### config.mk
export PLATFORM = asap7
export DESIGN_NAME = three_input_and_gate_b
export DESIGN_NICKNAME = d
export VERILOG_FILES = /design/src/rtl/three_input_and_gate_b.sv
export SDC_FILE = /design/constraint.sdc
export NUM_CORES = 1
export LEC_CHECK = 0
export CAP_MARGIN = 15
export CORE_ASPECT_RATIO = 0.8
export CORE_UTILIZATION = 30
export CORNER = TC
export DETAILED_ROUTE_END_ITERATION = 7
export DONT_BUFFER_PORTS = 1
export GPL_TIMING_DRIVEN = 0
export SYNTH_ARGS = -nofsm -noshare
export SYNTH_HDL_FRONTEND = slang
export SYNTH_SLANG_ARGS = --single-unit
### constraint.sdc
# times in ps, capacitances in fF
create_clock -name clk -period 260 [get_ports clk]
set_input_delay 0 -clock clk [delete_from_list [all_inputs] [get_ports clk]]
set_output_delay 0 -clock clk [all_outputs]
set_load 0.5 [all_outputs]
### src/rtl/three_input_and_gate_b.sv
// three_input_and_gate_b: synchronized, registered three-input AND with E rise pulse and saturating rise counter
// Ports:
//   clk      system clock, rising edge
//   rst      synchronous active-high reset, clears every flop
//   A, B, C  asynchronous level inputs
//   D        registered As & Bs
//   E        registered As & Bs & Cs, always a subset of D
//   e_rise   one-cycle pulse in the first cycle E reads 1
//   e_count  saturating count of e_rise pulses, one cycle behind e_rise
module three_input_and_gate_b #(
    parameter int SYNC_STAGES = 2,
    parameter int COUNT_W     = 8
) (
    input  logic               clk,
    input  logic               rst,
    input  logic               A,
    input  logic               B,
    input  logic               C,
    output logic               D,
    output logic               E,
    output logic               e_rise,
    output logic [COUNT_W-1:0] e_count
);
    logic [2:0] abc_s;
    generate
        if (SYNC_STAGES == 0) begin : g_nosync
            assign abc_s = {A, B, C};
        end else begin : g_sync
            logic [2:0] sync_q [SYNC_STAGES];
            logic [2:0] sync_d [SYNC_STAGES];
            always_comb begin
                sync_d[0] = {A, B, C};
                for (int i = 1; i < SYNC_STAGES; i++) sync_d[i] = sync_q[i-1];
            end
            always_ff @(posedge clk) begin
                for (int i = 0; i < SYNC_STAGES; i++) sync_q[i] <= rst ? 3'b000 : sync_d[i];
            end
            assign abc_s = sync_q[SYNC_STAGES-1];
        end
    endgenerate
    logic               d_q, d_d, e_q, e_d, rise_q, rise_d;
    logic [COUNT_W-1:0] count_q, count_d;
    always_comb begin
        d_d     = abc_s[2] & abc_s[1];
        // E is derived from D so it can never be 1 while D is 0
        e_d     = d_d & abc_s[0];
        rise_d  = e_d & ~e_q;
        count_d = (rise_q && !(&count_q)) ? count_q + COUNT_W'(1) : count_q;
    end
    always_ff @(posedge clk) begin
        if (rst) begin
            d_q     <= 1'b0;
            e_q     <= 1'b0;
            rise_q  <= 1'b0;
            count_q <= '0;
        end else begin
            d_q     <= d_d;
            e_q     <= e_d;
            rise_q  <= rise_d;
            count_q <= count_d;
        end
    end
    assign D       = d_q;
    assign E       = e_q;
    assign e_rise  = rise_q;
    assign e_count = count_q;
endmodule

# ---- After elaboration in Yosys (flattened, before gate mapping)
# Memories as Yosys holds them, arrays and structs flattened.
# Index checks and enable logic that the tools add are counted.
dict set report classes {
  n_addsub 1
  multipliers 0
  div 0
  order_cmp 0
  eq_ne 0
  shift 0
  n_mux 2
  bitwise 4
  reduce_logical 3
}
# op count
set op_table {}
lappend op_table {{$add A8 B1 Y8 const B} 1}
lappend op_table {{$reduce_and A8 Y1} 1}
lappend op_table {{$mux W3} 2}
lappend op_table {{$and A1 B1 Y1} 3}
lappend op_table {{$logic_and A1 B1 Y1} 1}
lappend op_table {{$logic_not A1 Y1} 1}
lappend op_table {{$not A1 Y1} 1}
dict set report word_totals {
  reg_bits 11
  latch_bits 0
  mem_bits_rw 6
  romBits 0
  input_bits 5
  mem_count 1
}
# memory words width read_ports rd_ports_with_merged_regs wr line
set mem_list {}
lappend mem_list {g_sync.sync_q 2 3 2 0 2 29} ;# logic [2:0] sync_q [SYNC_STAGES];

# ---- Logic depth before layout (Yosys ltp)
# Gate-level depths: netlist (run 1).
dict set report logic_depth {
  ltp_word 3
  ltp_mapped 4
}

# ---- Worst setup path before layout (run 1)
# Ideal clock, no wire load.
dict set report synth_path {
  path_kind {register to register}
  from {reg count_q[0], in the netlist e_count[0]}
  to {reg count_q[6], in the netlist e_count[6]}
  arrival_time_ps 206.1
  setup_slack_ps 33.7
  stages_incl_launch_ff 5
  path_buffers 0
  cell_sequence {DFFHQNx1 > OR5x1 > NOR2x1 > AND2x2 > OA211x2}
}
dict set report synth_via {
  elab_chain_cells 3
}
# item line
set synth_rtl {}
lappend synth_rtl {{from (decl)} 42} ;# logic [COUNT_W-1:0] count_q, count_d;
lappend synth_rtl {{from (signal assigned)} 60} ;# count_q <= count_d;
lappend synth_rtl {{branches (longest 3 deep; another with $add A8 B1 Y8)} n/a}
# Several ways; the timed one is not identified.
# A chain may end at the register's enable or synchronous reset.

# ---- Worst setup path after layout (run 1)
# Ends and elaborated chain as after synthesis.

==> reports/results.txt, run 1 <==
Outcome -> completed
Nets -> 89
Final hold violations -> 0
Clock Latency Late Sink -> 45 ps
Unrepaired setup endpoints after global routing -> no
Clock Tree Buf Depth -> 2
Worst hold path class -> in2reg
Sequential share of power -> 0.632
Req. time, crit path -> 293 ps
CTS tree -> built
Drt total wl -> 156 µm
PD cells -> 10800 nW/µm²
Fraction of layout cells with a size suffix above 1 -> 0.361
Number of CTS-inserted buffers -> 3
Antenna Nets Post-Route -> 0
Iter 0 DRT Violations -> 0
GPL Wtd Cong -> 0.468
Starting Density -> 0.308
Final Setup Violations -> 0
Largest family of logic cells by synthesized area -> simple AND/OR/NAND/NOR gates
Syn nets -> 72
First-pass GRT wire length -> 263 µm
Sw frac -> 0.218
Global route overflow -> 0
Post-synthesis sequential area ratio -> 0.538
Internal power -> 96.9 µW
Worst setup SP type -> register
Total number of vias -> 618
Clock share of power -> 0.322
Sw power -> 27.0 µW
Critical-path maximum fanout -> 6
H-tree Lvls -> 1
Synthesis Warnings -> 1
Most frequent cells in the layout -> 17 x DFFHQNx1, 17 x BUFx2, 15 x INVx1, 6 x NOR2x1, 6 x AND2x2
Wirelength per Cell -> 1.31 µm
Crit path time final -> 244 ps
Largest net degree at the start of global routing -> 10
Worst slew margin -> 0.819
Setup TNS -> 0 ps
Crit. End Element -> register
Drt first pass iters -> 1
Complex-gate fraction of the synthesized area -> 0.134
Simple-gate share of the synthesized area -> 0.231
PortBufs -> 0
Die Height -> 6.96 µm
VDD IR max -> 2.00 mV
Post-DP HPWL -> 108 µm
CTS clock-pin slew for the worst setup and hold paths -> 30 ps
Comb pwr share -> 0.046
Clk sinks -> 17
Area share of xor/xnor cells in the synthesized design -> 0.0174
Antenna diode count -> 0
Post-synth cell types -> 20
Clock root buffer -> BUFx2
Setup Skew -> 3.52 ps
GRT Resource Usage Total -> 0.0380
# DRC -> 0
Crit path kind -> reg2reg
Min Hold Slack -> 3.94 ps
Synth-to-Final Area Change -> 24.0%
Post-CTS sizing -> 0
F_max -> 4100 MHz
Mapped Area -> 9.22 µm²
Max cap viols -> 0
Core ar. -> 29.9 µm²
Vias in the first global route -> 609
Top Ports -> 16
FP Rows -> 18
Syn avg cell area -> 0.138 µm²
CP arrival -> 277 ps
Hold Buf Count CTS -> 12
Yosys reg bits -> 17
Die Wd -> 8.20 µm
Worst-Margin Slew -> 57.9 ps
Post-synthesis adder-cell area fraction -> 0
Synthesized instance count -> 67
Leak -> 9.08 nW
DIE AREA -> 57.0 µm²
Final period util -> 0.938
Final slew viol count -> 0
Via-to-Cell Ratio -> 5.19
Number of setup buffers added after CTS -> 0
[state kept, by name, summed over array words and instances (netlist names)]
| name | count |
|---|---|
| e_count | 8 |
| g_sync.sync_q | 6 |
| D | 1 |
| E | 1 |
| e_rise | 1 |
[area by class of cell]
cell class                 instances  area, µm²
buffer                             1     0.0729
clock buffer                       4      0.292
fill                             145       18.5
inverter                          15      0.656
multi-input combinational         34       3.53
sequential                        17       4.96
tap                               36       1.05
timing repair buffer              12      0.875
[power by group through the flow]
stage,clock network (mW),registers [mW],logic [mW]
floorplan,0,0.0816,0.00238
global placement,0,0.0816,0.00269
detailed placement,0,0.0816,0.00272
CTS,0.0399,0.0783,0.00571
global route,0.0420,0.0783,0.00602
finish,0.0399,0.0783,0.00571
[layer usage]
layer,up-vias,wire [µm],share of wire,track usage
M3,32,71,0.46,0.0664
M5,0,6,0.038,0.0167
M6,0,0,0,0
M4,11,12,0.077,0.0247
M2,329,65,0.42,0.0809
M7,-,0,0,0
M1,246,-,-,-
[cell usage after synthesis]
cell	instances	area [µm²]
DFFHQNx1	17	4.96
INVx1	15	0.656
AND2x2	6	0.525
NOR2x1	6	0.525
AOI21x1	4	0.467
AO21x1	2	0.175
OA211x2	2	0.233
OR4x2	2	0.233
OR5x1	2	0.233
AND3x1	1	0.0875
AO221x1	1	0.146
BUFx2	1	0.0729
NAND2x1	1	0.0875
NOR3x1	1	0.160
OA21x2	1	0.102
OAI21x1	1	0.117
OR2x2	1	0.0875
OR3x1	1	0.0875
OR4x1	1	0.102
XNOR2x2	1	0.160
[path summary, 6_finish.rpt]
| path | startpoint | endpoint | slack, ps | depth (start not counted) |
|---|---|---|---|---|
| max | e_count[0]$_SDFFE_PP0P_ | e_count[6]$_SDFFE_PP0P_ | 16 | 4 |
| min | B | g_sync.sync_q[0][1]$_SDFF_PP0_ | 4 | 4 |
| max reg2reg | e_count[0]$_SDFFE_PP0P_ | e_count[6]$_SDFFE_PP0P_ | 16 | 4 |
| min reg2reg | g_sync.sync_q[0][0]$_SDFF_PP0_ | g_sync.sync_q[0][3]$_SDFF_PP0_ | 45 | 1 |
[per-stage QoR]
stage / utilization / setup WS, ps / power (mW) / instances / cell area, µm²
global placement: 0.343 / 23.3 / 0.0843 / 103 / 10.3
global route: 0.382 / 12.6 / 0.126 / 119 / 11.4
finish: 0.382 / 16.2 / 0.124 / 119 / 11.4
detailed placement: 0.343 / 19.1 / 0.0843 / 103 / 10.3
CTS: 0.382 / 18.4 / 0.124 / 119 / 11.4
floorplan: - / 33.7 / 0.0839 / 67 / 9.21
[logic make-up after synthesis]
logic type / count (synthesis)
AND/OR/NAND/NOR: 22
flip-flops: 17
buffers and inverters: 16
AO/OA/AOI/OAI: 11
XOR/XNOR: 1
[critical path, cell delays in order (launching register included)]
cell      delay, ps
DFFHQNx1         77
OR5x1            70
NOR2x1           32
AND2x2           28
OA211x2          24
(Power assumes the default switching activity.)
==> run 2, diff against run 1 <==
--- a/config.mk
+++ b/config.mk
@@ -5,6 +5,7 @@
 export SDC_FILE = /design/constraint.sdc
 export NUM_CORES = 1
 export LEC_CHECK = 0
+export ABC_AREA = 1
 export CAP_MARGIN = 15
 export CORE_ASPECT_RATIO = 0.8
 export CORE_UTILIZATION = 30
==> run 2 against run 1 <==
Highest routed layer unchanged. Non-clock buffer count shrank 1. Sequential share of layout area down 7.7 points. Global-route usage fell by 0.49 points. Worst hold slack got worse by 3.0 ps. Count of clock-buffer cells in the layout unchanged. Via count rose by 0.81%. Area after synthesis is 25% higher. Clock skew decreased by 0.072 ps. Clock power up 32%. Sequential power about the same.
==> reports/results.txt, run 2 <==
Outcome -> completed
Vias in the first global route -> 672
Crit Reg-Reg Endpoint -> e_count[5]$_SDFFE_PP0P_
Drt first pass iters -> 4
GRT Resource Usage Total -> 0.0330
# DRC -> 0
Clock Tree Buf Depth -> 2
Syn nets -> 86
Internal power -> 109 µW
Global route overflow -> 0
Fraction of layout cells with a size suffix above 1 -> 0.354
Starting Density -> 0.310
Nets -> 102
Most used DFF post-synth -> DFFHQNx1
Leak -> 10.7 nW
First-pass GRT wire length -> 275 µm
Critical-path maximum fanout -> 5
Critical R2R Launch -> e_count[1]$_SDFFE_PP0P_
Clock share of power -> 0.381
Crit. End Element -> register
Setup TNS -> 0 ps
Largest net degree at the start of global routing -> 11
Final Setup Violations -> 0
Post-synthesis sequential area ratio -> 0.431
R2R depth -> 6
Sw power -> 28.8 µW
Worst-Margin Slew -> 67.7 ps
Die Height -> 7.53 µm
Synthesis Warnings -> 1
PortBufs -> 0
Sequential share of power -> 0.567
DIE AREA -> 67.2 µm²
Synthesized instance count -> 81
Top post-synthesis cells by count -> 17 x DFFHQNx1, 14 x INVx1, 10 x NOR2x1
Crit path time final -> 208 ps
Post-synth cell types -> 20
R2R Setup Slk -> 52 ps
Async SR Flop Fraction -> 0
Synth-to-Final Area Change -> 20.8%
GPL Wtd Cong -> 0.464
Sw frac -> 0.208
Worst setup SP type -> register
CTS tree -> built
Critical path origin -> e_count[1]$_SDFFE_PP0P_
Top-count cell post-synth -> DFFHQNx1
Final period util -> 0.800
Via-to-Cell Ratio -> 4.58
Drt total wl -> 156 µm
Hold Buf Count CTS -> 11
VDD IR max -> 2.82 mV
Number of setup buffers added after CTS -> 0
FP Rows -> 20
Largest register FFs -> 8
Number of CTS-inserted buffers -> 3
Area of the multi-input gates -> 5.67 µm²
Synth top area share -> 0.431
Comb pwr share -> 0.052
Clock root buffer -> BUFx2
CTS clock-pin slew for the worst setup and hold paths -> 30 ps
F_max -> 4810 MHz
Post-synth top area cell -> DFFHQNx1
Mapped Area -> 11.5 µm²
Wirelength per Cell -> 1.15 µm
Final WS setup -> 52.0 ps
Final hold violations -> 0
Core ar. -> 37.0 µm²
Max cap viols -> 0
Setup Skew -> 3.45 ps
Crit path kind -> reg2reg
Clock Latency Late Sink -> 45 ps
Yosys reg bits -> 17
PD cells -> 9960 nW/µm²
Synth area leaders -> DFFHQNx1 43%, NOR2x1 7.6%, NOR2x2 7.6%
Iter 0 DRT Violations -> 9
Power, Total -> 138 µW
Post-CTS sizing -> 0
Worst slew margin -> 0.788
Worst hold path class -> in2reg
Clk sinks -> 17
Most frequent cells in the layout -> 17 x DFFHQNx1, 14 x INVx1, 14 x BUFx2, 10 x NOR2x1
H-tree Lvls -> 1
Req. time, crit path -> 294 ps
Commonest non-fill, non-tap cell in the layout -> DFFHQNx1
Post-DP HPWL -> 124 µm
CP arrival -> 242 ps
Unrepaired setup endpoints after global routing -> no
Antenna Nets Post-Route -> 0
Dpl ws -> 50.5 ps
Total number of vias -> 623
Antenna diode count -> 0
Syn avg cell area -> 0.142 µm²
Fillers -> 176
FF+latch area -> 4.96 µm²
Final slew viol count -> 0
Crit path capture -> e_count[5]$_SDFFE_PP0P_
Top Ports -> 16
Die Wd -> 8.92 µm
## run 2: final cells by class
class / instances / area share
Sequential cell: 17 / 0.357
Tap cell: 40 / 0.0840
Multi-Input combinational cell: 47 / 0.409
Timing Repair Buffer: 11 / 0.0578
Buffer: 1 / 0.00630
Clock buffer: 4 / 0.0305
Inverter: 16 / 0.0557
## run 2: routing by layer
layer | up-vias | wire length [µm] | GRT usage
M4 | 11 | 17 | 0.0280
M5 | 0 | 7 | 0.0109
M1 | 274 | - | -
M6 | 0 | 0 | 0
M2 | 315 | 65 | 0.0658
M3 | 23 | 67 | 0.0595
M7 | - | 0 | 0
## run 2: worst min-delay path by stage
| stage | start | endpoint | slack, ps | depth (start not counted) |
|---|---|---|---|---|
| 2_1_floorplan | C | g_sync.sync_q[0][0]$_SDFF_PP0_ | 7 | 1 |
| 3_3_place_gp | B | g_sync.sync_q[0][1]$_SDFF_PP0_ | 7 | 1 |
| 3_5_place_dp | C | g_sync.sync_q[0][0]$_SDFF_PP0_ | 7 | 1 |
| 4_1_cts | rst | e_count[6]$_SDFFE_PP0P_ | 1 | 5 |
| 5_1_grt | B | g_sync.sync_q[0][1]$_SDFF_PP0_ | 1 | 4 |
| 6_report | rst | e_count[6]$_SDFFE_PP0P_ | 0.9 | 5 |
## run 2: per-stage QoR
stage                     instance area (µm²)  utilization  hold slack [ps]  instances
final                                    13.9        0.375            0.928        136
after global routing                     13.9        0.375             1.08        136
after CTS                                13.9        0.375             1.50        136
after detailed placement                 12.7        0.342             7.24        121
after global placement                   12.7        0.342             7.19        121
after floorplan                          11.5            -             7.04         81
## run 2: worst max-delay path, stage by stage (launching register included)
cell and delay (ps):
DFFHQNx1 76, NOR2x2 32, NAND2x2 24, NOR2x2 21, OAI21x1 16, NAND2x1 16, NOR2x2 11
## run 2: power by group through the flow
stage                     clock network [mW]  registers [mW]  logic, mW
after floorplan                            0          0.0817    0.00410
after global placement                     0          0.0817    0.00448
after detailed placement                   0          0.0817    0.00450
after CTS                             0.0540          0.0783    0.00724
after global routing                  0.0564          0.0783    0.00760
final                                 0.0527          0.0783    0.00717
## run 2: logic make-up after synthesis
family	Yosys count	share of synthesized area
AO/OA/AOI/OAI	10	0.110
XOR/XNOR	1	0.0152
buffers and inverters	17	0.0749
flip-flops	17	0.431
AND/OR/NAND/NOR	36	0.368
==> run 3, diff against run 2 <==
==> constraint.sdc (replaced) <==
# times in ps, capacitances in fF
create_clock -name clk -period 210 [get_ports clk]
set_input_delay 0 -clock clk [delete_from_list [all_inputs] [get_ports clk]]
set_output_delay 0 -clock clk [all_outputs]
set_load 0.5 [all_outputs]
==> run 3 against run 2 <==
Fmax increased by 0.95%. Sequential cell count unchanged. Non-clock buffer count increased by 2. Critical path type unchanged. Final cell count increased by 1.5%. Worst hold slack got worse by 0.076 ps. Combinational power increased by 24%. Count of clock-buffer cells in the layout unchanged. Critical path depth unchanged. Core utilization increased by 0.51 points. Largest cell class unchanged. Register-to-register slack got worse by 48 ps. Total power increased by 24%.
==> reports/results.txt, run 3 (synthesis results as in run 2) <==
Worst-Margin Slew -> 68.4 ps
Clock Latency Late Sink -> 45 ps
Nets -> 104
Final period util -> 0.981
Total number of vias -> 640
Final hold violations -> 0
Clock Tree Buf Depth -> 2
PD cells -> 12200 nW/µm²
DR WL M4 -> 17 µm
Synth-to-Final Area Change -> 22.5%
Worst setup SP type -> register
F_max -> 4850 MHz
Global route overflow -> 0
CTS clock-pin slew for the worst setup and hold paths -> 30 ps
PortBufs -> 0
Die Wd -> 8.92 µm
Commonest non-fill, non-tap cell in the layout -> DFFHQNx1
Iter 0 DRT Violations -> 9
Core ar. -> 37.0 µm²
FP Rows -> 20
Die Height -> 7.53 µm
R2R depth -> 6
Antenna diode count -> 0
First-pass GRT wire length -> 275 µm
Final slew viol count -> 0
Final Setup Violations -> 0
Starting Density -> 0.310
M3 WL -> 68 µm
Leak -> 11.1 nW
GPL Wtd Cong -> 0.464
R2R Setup Slk -> 4 ps
CP arrival -> 240 ps
Clk sinks -> 17
Final WS setup -> 4.01 ps
Worst hold path class -> in2reg
# DRC -> 0
Crit. End Element -> register
Largest register FFs -> 8
Post-DP HPWL -> 124 µm
Drt total wl -> 159 µm
Setup Skew -> 3.27 ps
Max cap viols -> 0
Critical path origin -> e_count[1]$_SDFFE_PP0P_
VDD IR max -> 3.50 mV
Clock root buffer -> BUFx2
Drt first pass iters -> 4
Top Ports -> 16
Wirelength per Cell -> 1.15 µm
DRT M2 WL -> 66 µm
Fillers -> 177
Req. time, crit path -> 244 ps
Via-to-Cell Ratio -> 4.64
Most frequent cells in the layout -> 16 x DFFHQNx1, 14 x INVx1, 14 x BUFx2, 10 x NOR2x1
Critical R2R Launch -> e_count[1]$_SDFFE_PP0P_
Outcome -> completed
Vias in the first global route -> 672
Critical-path maximum fanout -> 5
Crit path kind -> reg2reg
Antenna Nets Post-Route -> 0
Worst slew margin -> 0.786
H-tree Lvls -> 1
DIE AREA -> 67.2 µm²
Dpl ws -> 0.460 ps
Crit Reg-Reg Endpoint -> e_count[5]$_SDFFE_PP0P_
Number of CTS-inserted buffers -> 3
Setup TNS -> 0 ps
Largest net degree at the start of global routing -> 11
Power, Total -> 171 µW
Crit path capture -> e_count[5]$_SDFFE_PP0P_
CTS tree -> built
Crit path time final -> 206 ps
GRT Resource Usage Total -> 0.0330
Fraction of layout cells with a size suffix above 1 -> 0.378
-- run 3: area by class of cell --
type                    instances  area (µm²)  area share
plain buffers                   1      0.0875     0.00622
clock buffers                   4       0.423      0.0301
inverters                      16       0.773      0.0549
multi-input cells              47        5.67       0.403
flip-flops and latches         17        4.97       0.353
well taps                      40        1.17      0.0829
repair buffers                 13       0.977      0.0694
-- run 3: worst max-delay path, stage by stage (launching register included) --
cell and delay (ps):
DFFHQNx1 76, NOR2x2 30, NAND2x2 23, NOR2x2 21
OAI21x1 16, NAND2x1 16, NOR2x2 11
-- run 3: power by group --
group | internal (mW) | leakage [nW] | switching (mW)
clock | 0.0346 | 0.512 | 0.0309
combinational | 0.00455 | 6.78 | 0.00433
sequential | 0.0963 | 3.81 | 0.000700
total | 0.135 | 11.1 | 0.0359
-- run 3: metal layers --
metal / share of wire / global-route usage
M5: 0.044 / 0.0109
M4: 0.11 / 0.0280
M6: 0 / 0
M2: 0.42 / 0.0658
M7: 0 / 0
M3: 0.43 / 0.0595
-- run 3: stage by stage --
step                cell area, µm²  hold WS [ps]  cells  utilization
finish                        14.1         0.853    138        0.380
global route                  14.1          1.08    138        0.380
CTS                           13.9          1.50    136        0.375
detailed placement            12.7          7.24    121        0.342
global placement              12.7          7.19    121        0.342
floorplan                     11.5          7.04     81            -
-- run 3: worst min path at each step --
stage | start | end | slack [ps] | cells after the start
2_1_floorplan | C | g_sync.sync_q[0][0]$_SDFF_PP0_ | 7 | 1
3_3_place_gp | B | g_sync.sync_q[0][1]$_SDFF_PP0_ | 7 | 1
3_5_place_dp | C | g_sync.sync_q[0][0]$_SDFF_PP0_ | 7 | 1
4_1_cts | rst | e_count[6]$_SDFFE_PP0P_ | 1 | 5
5_1_grt | B | g_sync.sync_q[0][1]$_SDFF_PP0_ | 1 | 4
6_report | rst | e_count[6]$_SDFFE_PP0P_ | 0.9 | 5
-- run 3: timing repair --
action                                  CTS  global route
setup buffers                             0             2
hold buffers                             11             0
endpoints found under the hold margin    11             0
endpoints found under the setup margin    0             3
gates resized for setup                   0             1
